[config.mk]
export PLATFORM = asap7
export DESIGN_NAME = host_handshake_ctrl
export DESIGN_NICKNAME = d
export VERILOG_FILES = /design/src/rtl/host_handshake_ctrl.sv
export SDC_FILE = /design/constraint.sdc
export NUM_CORES = 1
export LEC_CHECK = 0
export BUFFER_PORTS_ARGS = -buffer_cell BUFx4_ASAP7_75t_R
export CAP_MARGIN = 0
export CORE_AREA = 1 1 16.1 10.3
export CORNER = TC
export DETAILED_ROUTE_END_ITERATION = 16
export DIE_AREA = 0 0 17.1 11.3
export PLACE_DENSITY = 0.83
export SLEW_MARGIN = 20
export SYNTH_ARGS = -nofsm -noshare
export SYNTH_HDL_FRONTEND = slang
export SYNTH_SLANG_ARGS = --single-unit
[constraint.sdc]
# times in ps, capacitances in fF
create_clock -name clk -period 310 [get_ports clk]
set_clock_uncertainty 10 [all_clocks]
set_input_delay 15.5 -clock clk [delete_from_list [all_inputs] [get_ports clk]]
set_output_delay 15.5 -clock clk [all_outputs]
set_load 1 [all_outputs]
[src/rtl/host_handshake_ctrl.sv]
// Host/core handshake and shared-SRAM port controller for the NCC search core.
// Optional read watchdog is enabled by defining HS_WATCHDOG_EN.
module host_handshake_ctrl #(
  parameter int unsigned         ADDR_W      = 21,
  parameter int unsigned         DATA_W      = 32,
  parameter int unsigned         SET_W       = 8,
  parameter int unsigned         RES_WORDS   = 4,
  parameter logic [ADDR_W-1:0]   RESULT_BASE = 'h03CF96,
  parameter logic [ADDR_W-1:0]   FLAG_ADDR   = 'h0,
  parameter logic [ADDR_W-1:0]   DONE_ADDR   = 'h7FFFE,
  parameter logic [DATA_W-1:0]   START_CODE  = 'h0001_0000,
  parameter logic [DATA_W-1:0]   ACK_CODE    = 'h2,
  parameter logic [DATA_W-1:0]   DONE_CODE   = 'h4,
  parameter int unsigned         WDOG_CYCLES = 1024,
  localparam int unsigned        IDX_W       = (RES_WORDS > 1) ? $clog2(RES_WORDS) : 1
) (
  input  logic              clk,
  input  logic              rst_n,
  input  logic [DATA_W-1:0] host_flag,
  output logic              flag_we,
  output logic [DATA_W-1:0] flag_out,
  output logic              mem_req,
  output logic              mem_we,
  output logic [ADDR_W-1:0] mem_addr,
  output logic [DATA_W-1:0] mem_wdata,
  input  logic [DATA_W-1:0] mem_rdata,
  input  logic              mem_rvalid,
  output logic              core_start,
  input  logic              core_req,
  input  logic              core_wr,
  input  logic [ADDR_W-1:0] core_addr,
  input  logic [SET_W-1:0]  core_set,
  input  logic [IDX_W-1:0]  core_wr_idx,
  input  logic [DATA_W-1:0] core_wdata,
  input  logic              core_set_done,
  output logic [DATA_W-1:0] core_rdata,
  output logic              core_rvalid,
  output logic              frame_sel,
  output logic [SET_W-1:0]  sets_done,
  output logic              err
);

  localparam int unsigned NBYTES = DATA_W / 8;

  typedef enum logic [1:0] {IDLE, RUN, RD_WAIT, DONE} state_t;

  state_t              state_q, state_d;
  logic [ADDR_W-1:0]   rd_addr_q;
  logic                start_hit, rd_accept, rd_done, idx_bad, wdog_hit;
  logic [ADDR_W-1:0]   res_addr;

  function automatic logic [DATA_W-1:0] bswap(input logic [DATA_W-1:0] d);
    logic [DATA_W-1:0] r;
    r = '0;
    for (int i = 0; i < int'(NBYTES); i++) r[8*i +: 8] = d[8*(int'(NBYTES)-1-i) +: 8];
    return r;
  endfunction

  // Result slot address; sums wrap at ADDR_W
  assign res_addr = RESULT_BASE
                  + ADDR_W'(ADDR_W'(core_set) * ADDR_W'(RES_WORDS))
                  + ADDR_W'(core_wr_idx);

`ifdef HS_WATCHDOG_EN
  localparam int unsigned WD_W = $clog2(WDOG_CYCLES + 1);
  logic [WD_W-1:0] wdog_q;

  // Counts consecutive RD_WAIT cycles; restarts on every new read
  always_ff @(posedge clk or negedge rst_n) begin
    if (!rst_n)                wdog_q <= '0;
    else if (state_q == RD_WAIT) wdog_q <= wdog_q + WD_W'(1);
    else                       wdog_q <= '0;
  end
`endif

  // Next state and same-cycle port strobes
  always_comb begin
    state_d    = state_q;
    flag_we    = 1'b0;
    flag_out   = '0;
    mem_req    = 1'b0;
    mem_we     = 1'b0;
    mem_addr   = FLAG_ADDR;
    mem_wdata  = '0;
    core_start = 1'b0;
    start_hit  = 1'b0;
    rd_accept  = 1'b0;
    rd_done    = 1'b0;
    idx_bad    = 1'b0;
    wdog_hit   = 1'b0;
    case (state_q)
      IDLE: begin
        if (host_flag == START_CODE) begin
          flag_we   = 1'b1;
          flag_out  = ACK_CODE;
          start_hit = 1'b1;
          state_d   = RUN;
        end
      end
      RUN: begin
        core_start = 1'b1;
        if (core_set_done) begin
          state_d = DONE;
        end else if (core_req && core_wr) begin
          mem_addr = res_addr;
          if ({1'b0, core_wr_idx} >= (IDX_W+1)'(RES_WORDS)) begin
            idx_bad = 1'b1;
          end else begin
            mem_we    = 1'b1;
            mem_wdata = bswap(core_wdata);
          end
        end else if (core_req) begin
          mem_req   = 1'b1;
          mem_addr  = core_addr;
          rd_accept = 1'b1;
          state_d   = RD_WAIT;
        end
      end
      RD_WAIT: begin
        mem_addr = rd_addr_q;
        if (mem_rvalid) begin
          rd_done = 1'b1;
          state_d = RUN;
        end
`ifdef HS_WATCHDOG_EN
        else if (wdog_q == WD_W'(WDOG_CYCLES - 1)) begin
          wdog_hit = 1'b1;
          state_d  = RUN;
        end
`endif
      end
      DONE: begin
        flag_we  = 1'b1;
        flag_out = DONE_CODE;
        mem_addr = DONE_ADDR;
        state_d  = IDLE;
      end
      default: state_d = IDLE;
    endcase
  end

  // State and registered status/read-return outputs
  always_ff @(posedge clk or negedge rst_n) begin
    if (!rst_n) begin
      state_q     <= IDLE;
      rd_addr_q   <= '0;
      core_rdata  <= '0;
      core_rvalid <= 1'b0;
      frame_sel   <= 1'b1;
      sets_done   <= '0;
      err         <= 1'b0;
    end else begin
      state_q     <= state_d;
      core_rvalid <= rd_done | wdog_hit;
      if (rd_accept) rd_addr_q <= core_addr;
      if (rd_done)        core_rdata <= bswap(mem_rdata);
      else if (wdog_hit)  core_rdata <= '0;
      if (start_hit) frame_sel <= ~frame_sel;
      if (state_q == DONE) sets_done <= sets_done + SET_W'(1);
      if (idx_bad || wdog_hit) err <= 1'b1;
    end
  end

endmodule

==> reports/metrics.cfg, run 1 <==
[outcome]
outcome=finished with violations
violations=negative setup slack

[clock_network]
clk_pin_slew_ps=23
clk_latency_ps=61
cts_tree=built
clock_path_buffers=2
cts_made_buffers=9
cts-root-buf=BUFx4
cts_sinks=65
h-tree-depth=3

[floorplan]
die_y_um=11.3
die_w_um=17.1
core_area_um2=138
die-area_um2=193
rows=34
ios=265
start_util_pct=40.7

[synth]
syn-instance-count=422
postSynthRegisterBits=65
synth_area_per_cell_um2=0.133
async_flop_share_pct=100
syn_area_um2=56.3
ys.flop_type=DFFASRHQNx1
ys_warn_count=1
ys_types=31
ys_seq_area_share_pct=43.8

[power_and_ir_drop]
power.leakage_uw=0.0922
ir_drop_mv=5.88
power.density_nw_per_um2=15000

[sta]
finalSetupViolations=5
worst_slew_pin_slew_ps=217
hold_slack_ps=3.64
period_needed_ps=318
relSlewSlack_pct=32.1
setup_slack_ps=-8.19
period_share_pct=103
hold_viol=0
final-max-slew-violation-count=0
rsz0062_at_grt=yes
max_freq_mhz=3140

[grt]
grt_pass1_wl_um=2650
grt_pass1_vias=5551
grt_max_degree=67
grt-ovfl-total=0
grt_usage_pct=10.7

[route]
vias_per_cell=6.01
vias=5607
wl_m2_um=584
wl_m4_um=185
wl_um=1730
drc_errors=0
routedWlPerCell_um=1.85
final_antenna_net_count=0
dr_wl_m3_um=821
firstDrtPassIters=3
drt_iter0_drc=85

[critical_path]
cp.arrival_ps=293
startpoint_type=flop
required_ps=285
worstRegToRegCells=6
worstSetupPathType=reg -> out
r2r_setup_slack_ps=14
slowest_delay_ps=67
slowest_stage=DFFASRHQNx1
setup.worst_path.end_class=output pin
crit_fanout=7
crit_chain=INVx2 -> AND5x2 -> BUFx12f -> BUFx6f -> AOI21x1 -> NAND2x1 -> BUFx4f

[flow_run]
cap_violations=0

[final_layout]
fin_nets=993
postLayoutCoreUtil_pct=70.9
layout-drive-gt1-share_pct=55.0
layout_commonest_cell=BUFx4
final_cell_mix=BUFx4 (226), BUFx2 (121), DFFASRHQNx1 (65), TIEHIx1 (65), AO21x1 (58)
final_cell_count_no_fill=933
antennaDiodeCount=0
syn_to_final_growth_pct=74.2

[placement]
dp.cells=772
gp_congestion=0.573
numPortBuffers=233
place_hpwl_um=1210

[hold_path]
hold_class=in -> reg
whs_path_depth=4

==> metrics by stage <==
stage	power, uW	cell area [um^2]	setup WS (ps)	setup TNS [ps]
3_5_place_dp	1200	83.4	25.9	0
3_3_place_gp	1190	83.4	27.9	0
5_1_grt	1520	98.1	-17.7	-95.6
2_1_floorplan	911	60.4	38.5	0
6_report	1470	98.1	-8.19	-27.3
4_1_cts	1450	96.8	-8.23	-44.0
==> final timing paths <==
path / start / endpoint
worst max-delay path: state_q[0] / mem_addr[10]
worst min-delay path: mem_rdata[19] / core_rdata[11]
worst max register to register: state_q[0] / sets_done[5]
worst min register to register: sets_done[7] / sets_done[7]
max in group asynchronous: rst_n / rd_addr_q[8]
min in group asynchronous: rst_n / frame_sel
==> layout make-up <==
| type | instances | area (um^2) |
|---|---|---|
| tie cells | 96 | 4.20 |
| multi-input cells | 245 | 25.3 |
| clock buffers | 13 | 1.47 |
| well taps | 68 | 1.98 |
| fillers | 642 | 40.2 |
| clock inverters | 3 | 0.262 |
| repair buffers | 389 | 37.8 |
| flip-flops and latches | 65 | 24.6 |
| inverters | 54 | 2.39 |
==> power breakdown <==
group / internal, uW / switching (uW)
clock network: 89.9 / 90.4
registers: 404 / 93.4
logic: 481 / 312
total: 974 / 496
==> critical path: cells and delay by family (launching register included) <==
kind	cells	cell delay, ps
AOI/OAI and AO/OA	1	9
and+or+nand+nor	2	67
buffers and inverters	4	84
DFF	1	67
==> cells by family after synthesis <==
| logic type | count (synthesis) | synth area share [%] |
|---|---|---|
| buf+inv | 110 | 11.7 |
| xor+xnor | 15 | 4.33 |
| other cells | 2 | 0.155 |
| compound gates | 96 | 18.2 |
| simple gates | 134 | 21.8 |
| flops | 65 | 43.8 |
==> routing by layer <==
| metal | share of wire (%) | track usage (%) | vias up |
|---|---|---|---|
| M3 | 48 | 21.7 | 452 |
| M1 | - | - | 2110 |
| M2 | 34 | 21.4 | 2870 |
| M7 | 0 | 0 | - |
| M5 | 7.8 | 4.37 | 0 |
| M4 | 11 | 5.12 | 175 |
| M6 | 0 | 0 | 0 |
==> cell usage after synthesis (2+ instances only) <==
cell type / instances / area share (%)
AOI211x1: 2 / 0.62
INVx1: 53 / 4.1
OAI21x1: 11 / 2.3
AND3x1: 2 / 0.31
BUFx2: 49 / 6.3
NOR2x1: 57 / 8.9
OR5x1: 6 / 1.2
XNOR2x2: 12 / 3.4
AOI21x1: 7 / 1.5
AO221x1: 2 / 0.52
OR3x1: 5 / 0.78
OR4x1: 6 / 1.1
AND2x2: 35 / 5.4
DFFASRHQNx1: 65 / 44
XNOR2x1: 2 / 0.62
OA21x2: 5 / 0.91
AO222x2: 9 / 2.8
AO21x1: 58 / 9.0
NAND2x1: 19 / 3.0
BUFx3: 6 / 0.93
==> timing repair <==
item,CTS,global route
gates resized for setup,41,15
setup buffers,16,6
pin swaps,5,3
hold buffers,116,3
gates cloned,4,0
hold endpoints to repair,103,3
setup endpoints to repair,54,56
==> state kept, by name, summed over array words and instances (netlist names) <==
name,flops
core_rdata,32
core_rvalid,1
frame_sel,1
rd_addr_q,21
sets_done,8
state_q,2
Power figures use the tool's default switching activity.
==> run 2, diff against run 1 <==
--- a/config.mk
+++ b/config.mk
@@ -12,6 +12,7 @@
 export DETAILED_ROUTE_END_ITERATION = 16
 export DIE_AREA = 0 0 17.1 11.3
 export PLACE_DENSITY = 0.83
+export SETUP_SLACK_MARGIN = 30.0
 export SLEW_MARGIN = 20
 export SYNTH_ARGS = -nofsm -noshare
 export SYNTH_HDL_FRONTEND = slang
==> reports/metrics.cfg, run 2 (synthesis gave the netlist of run 1 again) <==
[sta]
worst_slew_pin_slew_ps=214  ; -3.34 ps
final-max-slew-violation-count=0  ; unchanged
period_needed_ps=317  ; -0.846 ps
hold_viol=0  ; unchanged
period_share_pct=102  ; -0.27 points
finalSetupViolations=13  ; +8
max_freq_mhz=3150  ; +0.27%
setup_slack_ps=-7.35  ; +0.846 ps
rsz0062_at_grt=yes
fin_setup_tns_ps=-30.3  ; -2.95 ps
relSlewSlack_pct=33.1  ; +1.0 points

[final_layout]
layout_commonest_cell=BUFx4
largest_reg_flops=32  ; unchanged
fin_area_um2=105  ; +6.8%
antennaDiodeCount=0  ; unchanged
top_regs=core_rdata: 32 flops, rd_addr_q: 21 flops, sets_done: 8 flops
fin_nets=1008  ; +1.5%
nFillCells=588  ; -8.4%
final_cell_mix=BUFx4 (186), BUFx2 (122), DFFASRHQNx1 (65), TIEHIx1 (65), AO21x1 (58)
syn_to_final_growth_pct=86.1
top_register=core_rdata
postLayoutCoreUtil_pct=75.7  ; +4.8 points
layout-drive-gt1-share_pct=56.1  ; +1.1 points

[critical_path]
cp_num_buf_inv=2  ; -2
required_ps=285  ; about the same
crit_chain=AND5x2 -> BUFx3 -> AO32x1 -> AO21x1 -> BUFx4f
startpoint_type=flop
worstSetupPathType=reg -> out
setup.worst_path.end_class=output pin
cpLargestDelayFamily=flip-flops
cp.arrival_ps=292  ; about the same
slowest_stage=DFFASRHQNx1
slowest_delay_ps=82  ; +15 ps
crit_fanout=5  ; -2

[flow_run]
cap_violations=0  ; unchanged

[route]
final_antenna_net_count=0  ; unchanged
wl_m4_um=207  ; +12%
firstDrtPassIters=4  ; +1
routedWlPerCell_um=2.01  ; +8.6%
vias_per_cell=6.12  ; +1.9%
highest_layer=M5
dr_wl_m3_um=938  ; +14%
drt_iter0_drc=102  ; +20%
wl_um=1910  ; +10%
vias=5806  ; +3.5%
wl_m2_um=611  ; +4.6%
drc_errors=0  ; unchanged

[placement]
pre_cts_ws_ps=25.9  ; unchanged
numPortBuffers=233  ; unchanged
place_hpwl_um=1210  ; unchanged
placed_area_um2=83.4  ; unchanged
gp_congestion=0.573  ; unchanged

[outcome]
outcome=finished with violations
violations=negative setup slack

[floorplan]
core_area_um2=138  ; unchanged
rows=34  ; unchanged
die-area_um2=193  ; unchanged
start_util_pct=40.7  ; unchanged
die_w_um=17.1  ; unchanged
ios=265  ; unchanged
die_y_um=11.3  ; unchanged

[clock_network]
cts_tree=built
clk_pin_slew_ps=23  ; about the same
h-tree-depth=3  ; unchanged
cts_made_buffers=9  ; unchanged
clk_latency_ps=62  ; about the same
cts_sinks=65  ; unchanged
cts-root-buf=BUFx4
clock_path_buffers=2  ; unchanged

[power_and_ir_drop]
p_int_uw=1020  ; +4.2%
power.density_nw_per_um2=14700  ; -2.1%
switching_share_pct=34.0  ; +0.23 points
share_clk_of_total_power_pct=11.8  ; -0.5 points
pwr-share-comb_pct=55.6  ; +1.7 points
p_sw_uw=522  ; +5.3%
power.leakage_uw=0.111  ; +20%
ir_drop_mv=5.89  ; +0.23%
seqPwrFrac_pct=32.6  ; -1.2 points

[grt]
grt_pass1_vias=5801  ; +4.5%
grt-ovfl-total=0  ; unchanged
grt_pass1_wl_um=2910  ; +9.5%
grt_max_degree=67  ; unchanged
grt_usage_pct=11.9  ; +1.2 points

[hold_path]
hold_class=in -> reg

==> run 2: cell count changes in the layout (fill, tap and decap cells not counted), sizes merged <==
cell	before	now
BUF	402	417
==> run 2: layer usage <==
metal / vias up / GRT usage (%)
M6: 0 / 0
M4: 186 / 5.24
M3: 497 / 25.0
M7: - / 0
M5: 0 / 5.03
M1: 2140 / -
M2: 2983 / 23.1
==> run 2: layout make-up <==
class	count	area, um^2	share of cell area (%)
repair buffers	404	42.3	40.4
multi-input cells	245	27.4	26.2
flip-flops and latches	65	24.6	23.5
tie cells	96	4.20	4.01
inverters	54	2.42	2.31
well taps	68	1.98	1.89
clock buffers	13	1.47	1.41
clock inverters	3	0.262	0.251
==> run 2: path summary, 6_finish.rpt <==
path / from / end / slack (ps) / depth (start not counted)
hold / removal: mem_rdata[6] / core_rdata[30] / 4 / 4
setup / recovery: state_q[1] / mem_addr[3] / -7 / 5
min in group asynchronous: rst_n / frame_sel / 5 / 5
setup reg to reg: state_q[1] / sets_done[7] / 13 / 6
hold reg to reg: sets_done[7] / sets_done[7] / 49 / 1
max in group asynchronous: rst_n / rd_addr_q[8] / 191 / 5
==> run 2: worst register-to-register path, stage by stage, from the launching register on <==
cell	delay (ps)
DFFASRHQNx1	82
BUFx3	35
BUFx6f	18
OR5x1	48
OR4x1	46
NOR2x1	17
XNOR2x1	23
==> run 2: what timing repair did <==
action                     4_1_cts  5_1_grt
setup buffers                   24        8
gates cloned                     8        0
setup endpoints to repair       60       86
hold buffers                   118        2
pin swaps                       39       22
hold endpoints to repair       103        2
gates resized for setup        184       14
==> run 2: through the flow <==
step                      power [uW]  instances  hold slack, ps
after floorplan                  911        516           -21.2
after global placement          1190        772            26.8
after detailed placement        1200        772            27.0
after CTS                       1510        938           0.885
after global routing            1590        948           0.487
final                           1540        948            4.00
==> run 2: power by group through the flow <==
| stage | registers, uW | clock network (uW) | logic (uW) |
|---|---|---|---|
| CTS | 498 | 183 | 834 |
| finish | 501 | 181 | 855 |
| floorplan | 489 | 0 | 422 |
| global placement | 504 | 0 | 685 |
| detailed placement | 507 | 0 | 691 |
| global route | 508 | 191 | 890 |
==> run 3, diff against run 2 <==
--- a/config.mk
+++ b/config.mk
@@ -7,10 +7,10 @@
 export LEC_CHECK = 0
 export BUFFER_PORTS_ARGS = -buffer_cell BUFx4_ASAP7_75t_R
 export CAP_MARGIN = 0
-export CORE_AREA = 1 1 16.1 10.3
+export CORE_AREA = 1 1 17.5 9.5
 export CORNER = TC
 export DETAILED_ROUTE_END_ITERATION = 16
-export DIE_AREA = 0 0 17.1 11.3
+export DIE_AREA = 0 0 18.5 10.5
 export PLACE_DENSITY = 0.83
 export SETUP_SLACK_MARGIN = 30.0
 export SLEW_MARGIN = 20
==> reports/metrics.cfg, run 3 (synthesis gave the netlist of run 1 again) <==
[critical_path]
crit_fanout=6  ; +1
cp.arrival_ps=298  ; +6 ps
worstSetupPathType=reg -> out
setup.worst_path.end_class=output pin
slowest_delay_ps=68  ; -14 ps
crit_chain=BUFx3 -> AND5x2 -> BUFx4 -> AO222x2 -> BUFx6f
required_ps=285  ; about the same
cpLargestDelayFamily=buffers and inverters
slowest_stage=DFFASRHQNx1
startpoint_type=flop
cp_num_buf_inv=3  ; +1

[floorplan]
ios=265  ; unchanged
start_util_pct=40.8  ; +0.13 points
die_y_um=10.5  ; -7.1%
die-area_um2=194  ; +0.53%
core_area_um2=138  ; -0.33%
die_w_um=18.5  ; +8.2%
rows=31  ; -8.8%

[flow_run]
cap_violations=0  ; unchanged

[clock_network]
cts_sinks=65  ; unchanged
cts_made_buffers=9  ; unchanged
cts_tree=built
cts-root-buf=BUFx4
h-tree-depth=3  ; unchanged
clk_pin_slew_ps=21  ; -2 ps
clk_latency_ps=62  ; about the same
clock_path_buffers=2  ; unchanged

[route]
final_antenna_net_count=0  ; unchanged
wl_m2_um=598  ; -2.1%
firstDrtPassIters=4  ; unchanged
highest_layer=M5
vias_per_cell=6.15  ; +0.39%
wl_um=1860  ; -2.5%
wl_m4_um=314  ; +52%
drt_iter0_drc=78  ; -24%
dr_wl_m3_um=815  ; -13%
routedWlPerCell_um=1.99  ; -0.85%
drc_errors=0  ; unchanged
vias=5730  ; -1.3%

[final_layout]
antennaDiodeCount=0  ; unchanged
top_regs=core_rdata: 32 flops, rd_addr_q: 21 flops, sets_done: 8 flops
final_cell_mix=BUFx4 (219), BUFx2 (116), DFFASRHQNx1 (65), TIEHIx1 (65), AO21x1 (58)
layout_commonest_cell=BUFx4
top_register=core_rdata
syn_to_final_growth_pct=76.1
fin_nets=999  ; -0.89%
nFillCells=619  ; +5.3%
largest_reg_flops=32  ; unchanged
fin_area_um2=99.1  ; -5.3%
layout-drive-gt1-share_pct=55.5  ; -0.62 points

[sta]
period_share_pct=104  ; +1.9 points
period_needed_ps=323  ; +5.94 ps
fin_setup_tns_ps=-244  ; -213 ps
hold_viol=0  ; unchanged
rsz0062_at_grt=yes
relSlewSlack_pct=32.2  ; -0.95 points
setup_slack_ps=-13.3  ; -5.94 ps
worst_slew_pin_slew_ps=217  ; +3.05 ps
finalSetupViolations=40  ; +27
final-max-slew-violation-count=0  ; unchanged
max_freq_mhz=3090  ; -1.8%

[outcome]
violations=negative setup slack
outcome=finished with violations

[grt]
grt_pass1_vias=5782  ; -0.33%
grt_pass1_wl_um=2820  ; -3.0%
grt_usage_pct=11.4  ; -0.50 points
grt-ovfl-total=0  ; unchanged
grt_max_degree=47  ; -30%

[power_and_ir_drop]
p_total_uw=1520  ; -0.81%
power.leakage_uw=0.0945  ; -15%
power.density_nw_per_um2=15400  ; +4.8%
ir_drop_mv=7.54  ; +28%

[placement]
gp_congestion=0.596  ; +3.9%
placed_area_um2=83.7  ; +0.42%
place_hpwl_um=1340  ; +10%
numPortBuffers=233  ; unchanged

[hold_path]
hold_class=in -> reg

run 3: changes by cell type in the layout (fill, tap and decap cells not counted), moves of 6 or more:
cell and change:
AND2x2 +29, BUFx12f -8, BUFx4 +33, BUFx6f -34
BUFx4f +7, AND2x4 -29, BUFx2 -6
run 3: where the power goes:
group          total (uW)  switching [uW]  internal, uW
registers             498            93.8           404
clock network         190            84.8           105
logic                 838             333           505
total                1520             512          1010
run 3: area by class of cell:
| class | count | area [um^2] | area share [%] |
|---|---|---|---|
| multi-input combinational | 246 | 25.8 | 26.0 |
| sequential | 65 | 24.6 | 24.9 |
| clock inverter | 1 | 0.0729 | 0.0735 |
| tie | 96 | 4.20 | 4.24 |
| inverter | 54 | 2.39 | 2.41 |
| clock buffer | 14 | 1.75 | 1.76 |
| timing repair buffer | 394 | 38.5 | 38.8 |
| tap | 62 | 1.81 | 1.82 |
run 3: tightest hold or removal path: stages:
cell	delay (ps)
BUFx2	15
BUFx4	24
BUFx2	18
AO21x1	19
run 3: routing by layer:
layer | track usage [%] | vias up
M4 | 6.58 | 177
M6 | 0 | 0
M7 | 0 | -
M3 | 22.0 | 545
M5 | 3.84 | 0
M1 | - | 2127
M2 | 23.7 | 2881
run 3: final timing paths:
path | endpoint | cells past startpoint | slack, ps | start
setup / recovery | mem_addr[6] | 5 | -13 | state_q[1]
hold / removal | core_rdata[18] | 4 | 3 | mem_rdata[10]
setup reg to reg | sets_done[7] | 6 | 22 | state_q[0]
hold reg to reg | sets_done[7] | 1 | 51 | sets_done[7]
max in group asynchronous | rd_addr_q[16] | 5 | 183 | rst_n
min in group asynchronous | frame_sel | 5 | 8 | rst_n
run 3: repair_timing:
action / CTS / global route
gates cloned: 5 / 1
endpoints found under the hold margin: 102 / 0
setup endpoints to repair: 58 / 72
gates resized for setup: 62 / 4
setup buffers: 20 / 4
pin swaps: 19 / 8
hold buffers: 115 / 0
run 3: through the flow:
| stage | util, % | cells | setup slack (ps) | hold slack, ps |
|---|---|---|---|---|
| detailed placement | 60.7 | 772 | 26.9 | 26.8 |
| global placement | 60.7 | 772 | 29.4 | 26.6 |
| floorplan | - | 516 | 38.5 | -21.2 |
| CTS | 71.5 | 927 | -5.62 | 1.47 |
| global route | 71.9 | 932 | -20.2 | 0.00933 |
| finish | 71.9 | 932 | -13.3 | 3.49 |
